==> src/rtl/mul_div_unit.sv <==
// Iterative MULT/MULTU/DIV/DIVU unit with architectural HI/LO registers.
// One shift-add (multiply) or restoring shift-subtract (divide) step per cycle.
module mul_div_unit #(
  parameter int WIDTH = 32
) (
  input  logic             clock,
  input  logic             resetn,
  input  logic             start,
  input  logic [1:0]       op,
  input  logic [WIDTH-1:0] a,
  input  logic [WIDTH-1:0] b,
  input  logic             hi_we,
  input  logic             lo_we,
  input  logic [WIDTH-1:0] wdata,
  output logic [WIDTH-1:0] hi,
  output logic [WIDTH-1:0] lo,
  output logic             busy,
  output logic             done,
  output logic [1:0]       state_dbg
);

  localparam int CW = $clog2(WIDTH);

  typedef enum logic [1:0] {IDLE = 2'd0, RUN = 2'd1, FIX = 2'd2} state_t;

  state_t           state, state_n;
  logic [CW-1:0]    cnt;
  logic             op_div, neg_q, neg_r, div0;
  logic [WIDTH-1:0] acc_hi, acc_lo, opnd;

  // Operand magnitudes and signs at start; op[0]=1 selects the unsigned variants.
  logic             a_sgn, b_sgn;
  logic [WIDTH-1:0] a_mag, b_mag;
  assign a_sgn = ~op[0] & a[WIDTH-1];
  assign b_sgn = ~op[0] & b[WIDTH-1];
  assign a_mag = a_sgn ? -a : a;
  assign b_mag = b_sgn ? -b : b;

  // Step datapath: acc_lo holds the multiplier / dividend bits being consumed.
  logic [WIDTH:0]     msum, dshift, ddiff;
  logic [2*WIDTH-1:0] prod, prod_fix;
  logic [WIDTH-1:0]   q_fix, r_fix;

  always_comb begin
    msum     = {1'b0, acc_hi} + (acc_lo[0] ? {1'b0, opnd} : '0);
    dshift   = {acc_hi, acc_lo[WIDTH-1]};
    ddiff    = dshift - {1'b0, opnd};
    prod     = {acc_hi, acc_lo};
    prod_fix = neg_q ? -prod : prod;
    // Divide by zero leaves the dividend as remainder; force the quotient to all ones.
    q_fix    = div0 ? '1 : (neg_q ? -acc_lo : acc_lo);
    r_fix    = neg_r ? -acc_hi : acc_hi;
  end

  always_ff @(posedge clock or negedge resetn) begin
    if (!resetn) state <= IDLE;
    else         state <= state_n;
  end

  always_comb begin
    state_n = state;
    case (state)
      IDLE:    if (start) state_n = RUN;
      RUN:     if (cnt == CW'(WIDTH - 1)) state_n = FIX;
      FIX:     state_n = IDLE;
      default: state_n = IDLE;
    endcase
  end

  assign busy      = (state != IDLE);
  assign state_dbg = state;

  always_ff @(posedge clock or negedge resetn) begin
    if (!resetn) begin
      hi     <= '0;
      lo     <= '0;
      done   <= 1'b0;
      cnt    <= '0;
      op_div <= 1'b0;
      neg_q  <= 1'b0;
      neg_r  <= 1'b0;
      div0   <= 1'b0;
      acc_hi <= '0;
      acc_lo <= '0;
      opnd   <= '0;
    end else begin
      done <= 1'b0;
      case (state)
        IDLE: begin
          if (hi_we) hi <= wdata;
          if (lo_we) lo <= wdata;
          if (start) begin
            op_div <= op[1];
            neg_q  <= a_sgn ^ b_sgn;
            neg_r  <= a_sgn;
            div0   <= op[1] && (b == '0);
            acc_hi <= '0;
            acc_lo <= a_mag;
            opnd   <= b_mag;
            cnt    <= '0;
          end
        end
        RUN: begin
          cnt <= cnt + 1'b1;
          if (op_div) begin
            if (!ddiff[WIDTH]) begin
              acc_hi <= ddiff[WIDTH-1:0];
              acc_lo <= {acc_lo[WIDTH-2:0], 1'b1};
            end else begin
              acc_hi <= dshift[WIDTH-1:0];
              acc_lo <= {acc_lo[WIDTH-2:0], 1'b0};
            end
          end else begin
            acc_hi <= msum[WIDTH:1];
            acc_lo <= {msum[0], acc_lo[WIDTH-1:1]};
          end
        end
        FIX: begin
          done <= 1'b1;
          if (op_div) begin
            hi <= r_fix;
            lo <= q_fix;
          end else begin
            hi <= prod_fix[2*WIDTH-1:WIDTH];
            lo <= prod_fix[WIDTH-1:0];
          end
        end
        default: ;
      endcase
    end
  end

endmodule

==> config.mk <==
export PLATFORM = asap7
export DESIGN_NAME = mul_div_unit
export DESIGN_NICKNAME = d
export VERILOG_FILES = /design/src/rtl/mul_div_unit.sv
export SDC_FILE = /design/constraint.sdc
export NUM_CORES = 1
export LEC_CHECK = 0
export BUFFER_PORTS_ARGS = -buffer_cell BUFx2_ASAP7_75t_R
export CORE_MARGIN = 0.5
export CORE_UTILIZATION = 55
export CORNER = BC
export DETAILED_ROUTE_END_ITERATION = 7
export PLACE_DENSITY = 0.84
export SETUP_SLACK_MARGIN = 30.0
export SYNTH_ARGS = -nofsm -noshare
export SYNTH_HDL_FRONTEND = slang
export SYNTH_SLANG_ARGS = --single-unit
==> constraint.sdc <==
# times in ps, capacitances in fF
create_clock -name clock -period 1165 [get_ports clock]
set_input_delay 116.5 -clock clock [delete_from_list [all_inputs] [get_ports clock]]
set_output_delay 116.5 -clock clock [all_outputs]
set_load 0.5 [all_outputs]
==> results of run 1 <==
==> per-layer routing <==
metal,vias to the layer above,global-route usage [%],share of wire (%)
M6,0,0,0
M7,-,0,0
M3,2109,30.42,49
M4,207,4.166,14
M5,2,4.091,3.3
M2,12230,34.69,33
M1,7979,-,-
==> registers in the layout (all words and copies together), names as in the netlist <==
name and cells:
acc_lo 32, cnt 5, hi 32, acc_hi 32, state_dbg 2, div0 1, opnd 32, lo 32
op_div 1, done 1, neg_r 1, neg_q 1
==> worst max-delay path: cells and delay by family (launching register included) <==
family	cells	cell delay [ps]
AO/OA/AOI/OAI	7	272
AND/OR/NAND/NOR	1	21
buffers and inverters	1	41
XOR/XNOR	1	25
flip-flops	1	82
==> layout make-up <==
type / instances / area share [%]
Sequential cell: 172 / 21.95
Timing Repair Buffer: 180 / 4.491
Tie cell: 172 / 2.532
Clock inverter: 13 / 1.080
Inverter: 171 / 2.523
Tap cell: 164 / 1.610
Multi-Input combinational cell: 1663 / 63.89
Clock buffer: 19 / 1.924
==> cells by family after synthesis <==
kind of cell,synth area share [%]
DFF,23.55
other,0.01580
AOI/OAI and AO/OA,29.86
adders and majority gates,1.759
xor gates and xnor gates,15.01
buffers and inverters,7.863
and+or+nand+nor,21.94
==> where the power goes <==
part	total, µW	internal [µW]	switching (µW)
sequential	679	400	279
combinational	2380	1390	985
clock	269	153	117
==> cells in the final DEF, fill, tap and decap left out, types with 23 or more instances in the layout <==
cell / instances
AND2x2: 98
AND3x1: 85
AND4x1: 49
AO21x1: 215
AO32x1: 24
AOI21x1: 55
BUFx2: 169
DFFASRHQNx1: 172
INVx1: 170
MAJx2: 34
NAND2x1: 102
NOR2x1: 83
OA211x2: 91
OA21x2: 133
OA22x2: 40
OAI21x1: 31
OR2x2: 86
OR3x1: 76
OR4x1: 34
OR5x1: 23
TIEHIx1: 172
XNOR2x2: 221
XOR2x2: 37
==> per-stage QoR <==
step / instances / util [%] / setup slack (ps)
CTS: 2554 / 60.02 / 713.2
detailed placement: 2522 / 58.22 / 691.8
global placement: 2522 / 58.22 / 693.7
floorplan: 2374 / - / 692.6
finish: 2554 / 60.02 / 702.6
global route: 2554 / 60.02 / 702.4
==> path summary, 6_finish.rpt <==
check	start	to	slack, ps	cells past startpoint
setup / recovery	acc_hi[24]	acc_hi[12]	703	10
hold / removal	lo[23]	lo[23]	40	1
setup reg to reg	acc_hi[24]	acc_hi[12]	703	10
hold reg to reg	lo[23]	lo[23]	40	1
max in group asynchronous	resetn	acc_hi[22]	950	2
min in group asynchronous	resetn	opnd[0]	66	1
==> results.py, run 1 <==
metrics = {
    "pwr": {
        "vdd_drop_max_mv": 3.013,
        "powerDensity_mw_per_mm2": 11200,
        "finalPower_uw": 3326,
        "power.leakage_uw": 0.1771,
    },
    "sta": {
        "setup_viol_count_final": 0,
        "hold_slack_ps": 40.45,
        "tns_ps": 0,
        "rsz0062_at_grt": "no",
        "period_share_pct": 39.69,
        "relSlewSlack_pct": 19.04,
        "max_freq_mhz": 2163,
        "tightest_slew_ps": 259.1,
        "fin_crit_ps": 462.4,
        "hold_viol_final": 0,
        "fin_worst_skew_ps": 10.61,
        "slew_violations": 0,
    },
    "floorplan": {
        "die_y_um": 23.43,
        "fp.dieW_um": 23.43,
        "die-area_um2": 549.2,
        "io_pins": 171,
        "start_util_pct": 55.93,
        "core_um2": 495.0,
        "rows": 82,
    },
    "route": {
        "wl_m4_mm": 1.008,
        "drtAntennaViolNets": 0,
        "firstDrtPassIters": 4,
        "vias_per_cell": 8.821,
        "m2_length_mm": 2.294,
        "routedWlPerCell_um": 2.739,
        "via_count": 22530,
        "drt-initial-drc-count": 741,
        "route.detailed.drc": 0,
        "routed_wl_mm": 6.996,
        "wl_m3_mm": 3.459,
    },
    "placed_design": {
        "portBuffers": 170,
        "gp_congestion": 0.6441,
        "dp_hpwl_mm": 5.176,
        "place_area_um2": 288.2,
    },
    "critical_path": {
        "path_class": "reg -> reg",
        "required_ps": 1218,
        "start_kind": "register",
        "crit_fanout": 23,
        "cpPeakStageDelay_ps": 96,
        "endpoint_kind": "register",
        "cp_slowest_cell": "AO221x1",
        "arrival_ps": 516,
        "crit_chain": "INVx1, OA211x2, OR3x1, OA22x2, AO22x1, AOI211x1, AO221x1, OA31x2, XNOR2x2, AO222x2",
    },
    "synthesis": {
        "synth_area_leader_cell": "DFFASRHQNx1",
        "synthDominantCellAreaShare_pct": 23.55,
        "ys_ff_latch": 172,
        "syn_area_per_cell_um2": 0.1257,
        "synthFlopType": "DFFASRHQNx1",
        "synthDistinctLibCells": 44,
        "synth_most_common_cell": "XNOR2x2",
        "yosys_warnings": 1,
        "ys_async_sr_fraction_pct": 100.0,
        "synthesis.area_um2": 276.8,
        "ys_top_cells_by_area": "DFFASRHQNx1 (24%), XNOR2x2 (13%), AO21x1 (6.8%)",
        "synth_common_cells": "XNOR2x2 (221), AO21x1 (215), BUFx2 (196)",
        "synth-seq-area-share_pct": 23.55,
        "synthCells": 2203,
    },
    "clock_network": {
        "post_cts_resized": 0,
        "cts_buffer_depth": 2,
        "htreeDepth": 4,
        "insertion_delay_ps": 67,
        "post_cts.repair.setup_buffers": 0,
        "cts.sinks": 172,
        "cts_buffers": 17,
        "cts_tree": "done",
        "cts-root-buf": "BUFx8",
        "path_clk_slew_ps": 13,
        "holdBufCountCts": 0,
    },
    "grt": {
        "grt.overflow.total": 0,
        "grt_pass1_vias": 19580,
        "grt_usage_pct": 15.03,
        "grt_pass1_wl_mm": 10.53,
        "grt_max_degree": 122,
    },
    "status": {
        "status": "finished, final reports clean",
    },
    "layout": {
        "diodes": 0,
        "drive_above_1_share_pct": 42.55,
        "fillers": 2436,
        "regArea_um2": 65.20,
        "area_delta_synth_final_pct": 7.316,
        "multi_input_area_um2": 189.8,
        "final_area_um2": 297.1,
        "nets": 2482,
    },
    "run": {
        "maxCapViolCount": 0,
    },
    "hold_path": {
        "hold_path_class": "reg -> reg",
    },
}
No activity file was read; power rests on OpenSTA's default activity.
==> run 2, diff against run 1 <==
==> constraint.sdc (replaced) <==
# times in ps, capacitances in fF
create_clock -name clock -period 460 [get_ports clock]
set_input_delay 46 -clock clock [delete_from_list [all_inputs] [get_ports clock]]
set_output_delay 46 -clock clock [all_outputs]
set_load 0.5 [all_outputs]
==> run 2 against run 1 <==
Net effect:
- combinational power grew to 2.6 times the previous value
- hold slack worse by 36 ps
- sequential share of layout area is 0.31 points lower
- sequential power is 130% higher
- utilization is 0.85 points higher
- non-clock buffer count is 43 higher
==> results.py, run 2 (synthesis results as in run 1) <==
metrics = {
    "critical_path": {
        "crit_fanout": 23,
        "r2r-start": "opnd[0]",
        "rr_endpoint": "acc_hi[0]",
        "ff2ff_setup_slack_ps": 67,
        "required_ps": 515,
        "path_class": "reg -> reg",
        "arrival_ps": 449,
        "start_kind": "register",
        "rr_worst_depth": 12,
        "endpoint_kind": "register",
    },
    "hold_path": {
        "hold_path_startpoint": "b[14]",
        "hold-path-cell-count": 4,
        "holdPathEnd": "opnd[14]",
        "hold_path_class": "in -> reg",
    },
    "grt": {
        "grt_use_m4_pct": 4.931,
        "grt_util_m3_pct": 31.20,
        "grt_pass1_vias": 19820,
        "grt_max_degree": 87,
        "grt.overflow.total": 0,
        "grt_usage_pct": 15.20,
        "use_m2_pct": 34.29,
        "grt_pass1_wl_mm": 10.66,
        "grt_most_used_layer": "M2",
    },
    "clock_network": {
        "cts-root-buf": "BUFx8",
        "insertion_delay_ps": 67,
        "path_clk_slew_ps": 12,
        "htreeDepth": 4,
        "cts_buffer_depth": 2,
        "post_cts_resized": 0,
        "cts_buffers": 17,
        "cts_tree": "done",
        "cts.sinks": 172,
    },
    "route": {
        "drtAntennaViolNets": 0,
        "firstDrtPassIters": 6,
        "routed_wl_mm": 7.025,
        "routedWlPerCell_um": 2.705,
        "via_count": 22600,
        "vias_per_cell": 8.704,
        "drt-initial-drc-count": 667,
        "route.detailed.drc": 0,
    },
    "layout": {
        "regArea_um2": 65.20,
        "diodes": 0,
        "multi_input_area_um2": 189.8,
        "drive_above_1_share_pct": 43.57,
        "layout_commonest_cell": "XNOR2x2",
        "stdcell_count": 2597,
        "area_delta_synth_final_pct": 8.838,
        "nets": 2525,
        "mostFrequentLayoutCells": "XNOR2x2 (221), AO21x1 (215), BUFx2 (174)",
        "fillers": 2390,
        "fin_util_pct": 60.87,
    },
    "floorplan": {
        "fp.dieW_um": 23.43,
        "core_um2": 495.0,
        "die_y_um": 23.43,
        "io_pins": 171,
        "start_util_pct": 55.93,
        "die-area_um2": 549.2,
        "rows": 82,
    },
    "placed_design": {
        "dp.cells": 2560,
        "gp_congestion": 0.6474,
        "portBuffers": 170,
        "dp_hpwl_mm": 5.314,
    },
    "sta": {
        "setup_viol_count_final": 0,
        "tightest_slew_ps": 249.9,
        "hold_viol_final": 0,
        "hold_slack_ps": 4.745,
        "max_freq_mhz": 2543,
        "slew_violations": 0,
        "period_share_pct": 85.49,
        "rsz0062_at_grt": "no",
        "relSlewSlack_pct": 21.90,
        "fin_worst_skew_ps": 9.236,
        "tns_ps": 0,
        "fin_crit_ps": 393.2,
    },
    "pwr": {
        "vdd_drop_max_mv": 8.454,
        "finalPower_uw": 8494,
        "powerDensity_mw_per_mm2": 28190,
        "power.leakage_uw": 0.1805,
    },
    "run": {
        "maxCapViolCount": 0,
    },
    "status": {
        "status": "finished, final reports clean",
    },
}
[run 2: changes by cell type in the layout (fill, tap and decap cells not counted)]
cell,change
INVx4,-1
CKINVDCx8,-1
CKINVDCx5p33,+2
BUFx2,+5
CKINVDCx10,+1
CKINVDCx6p67,-1
BUFx3,+33
BUFx6f,+5
[run 2: how the worst max path moves through the flow]
| stage | slack, ps | cells after the start | startpoint | endpoint |
|---|---|---|---|---|
| detailed placement | 56 | 11 | b[0] | div0 |
| floorplan | 32 | 19 | acc_lo[0] | acc_hi[25] |
| finish | 67 | 12 | opnd[0] | acc_hi[0] |
| global placement | 59 | 11 | b[0] | div0 |
| CTS | 68 | 12 | opnd[0] | acc_hi[11] |
| global route | 57 | 12 | opnd[0] | acc_hi[0] |
[run 2: stage by stage]
step	setup slack (ps)	area, µm²
4_1_cts	68.33	301.1
2_1_floorplan	32.28	284.5
3_3_place_gp	59.35	291.8
6_report	66.75	301.3
3_5_place_dp	55.92	291.8
5_1_grt	56.81	301.3
[run 2: cell type report]
class | instances | share of cell area [%]
Clock inverter | 13 | 1.142
Tap cell | 164 | 1.587
Clock buffer | 19 | 1.897
Tie cell | 172 | 2.497
Multi-Input combinational cell | 1663 | 63.00
Inverter | 171 | 2.487
Sequential cell | 172 | 21.64
Timing Repair Buffer | 223 | 5.749
[run 2: timing repair]
| item | 4_1_cts | 5_1_grt |
|---|---|---|
| hold endpoints to repair | 3 | 3 |
| setup buffers | 0 | 0 |
| hold buffers | 2 | 3 |
[run 2: power breakdown]
part | leakage, µW | switching (µW) | internal (µW)
registers | 0.0202 | 521 | 1010
logic | 0.153 | 2700 | 3570
clock network | 0.00713 | 300 | 388
[run 2: critical path: stages, from the launching register on]
cell	delay [ps]
DFFASRHQNx1	54
INVx1	15
AND2x2	19
FAx1	20
AO21x1	25
AOI211x1	18
OR3x1	30
NAND2x1	19
AO221x1	37
AND2x2	54
OA31x2	36
XNOR2x2	24
AO222x2	30
[run 2: routing by layer]
metal / vias up / share of wire (%) / wire [µm]
M2: 12130 / 31 / 2168
M5: 9 / 3.0 / 211
M1: 8066 / - / -
M7: - / 0 / 0
M4: 232 / 16 / 1100
M3: 2171 / 50 / 3533
M6: 0 / 0.16 / 11
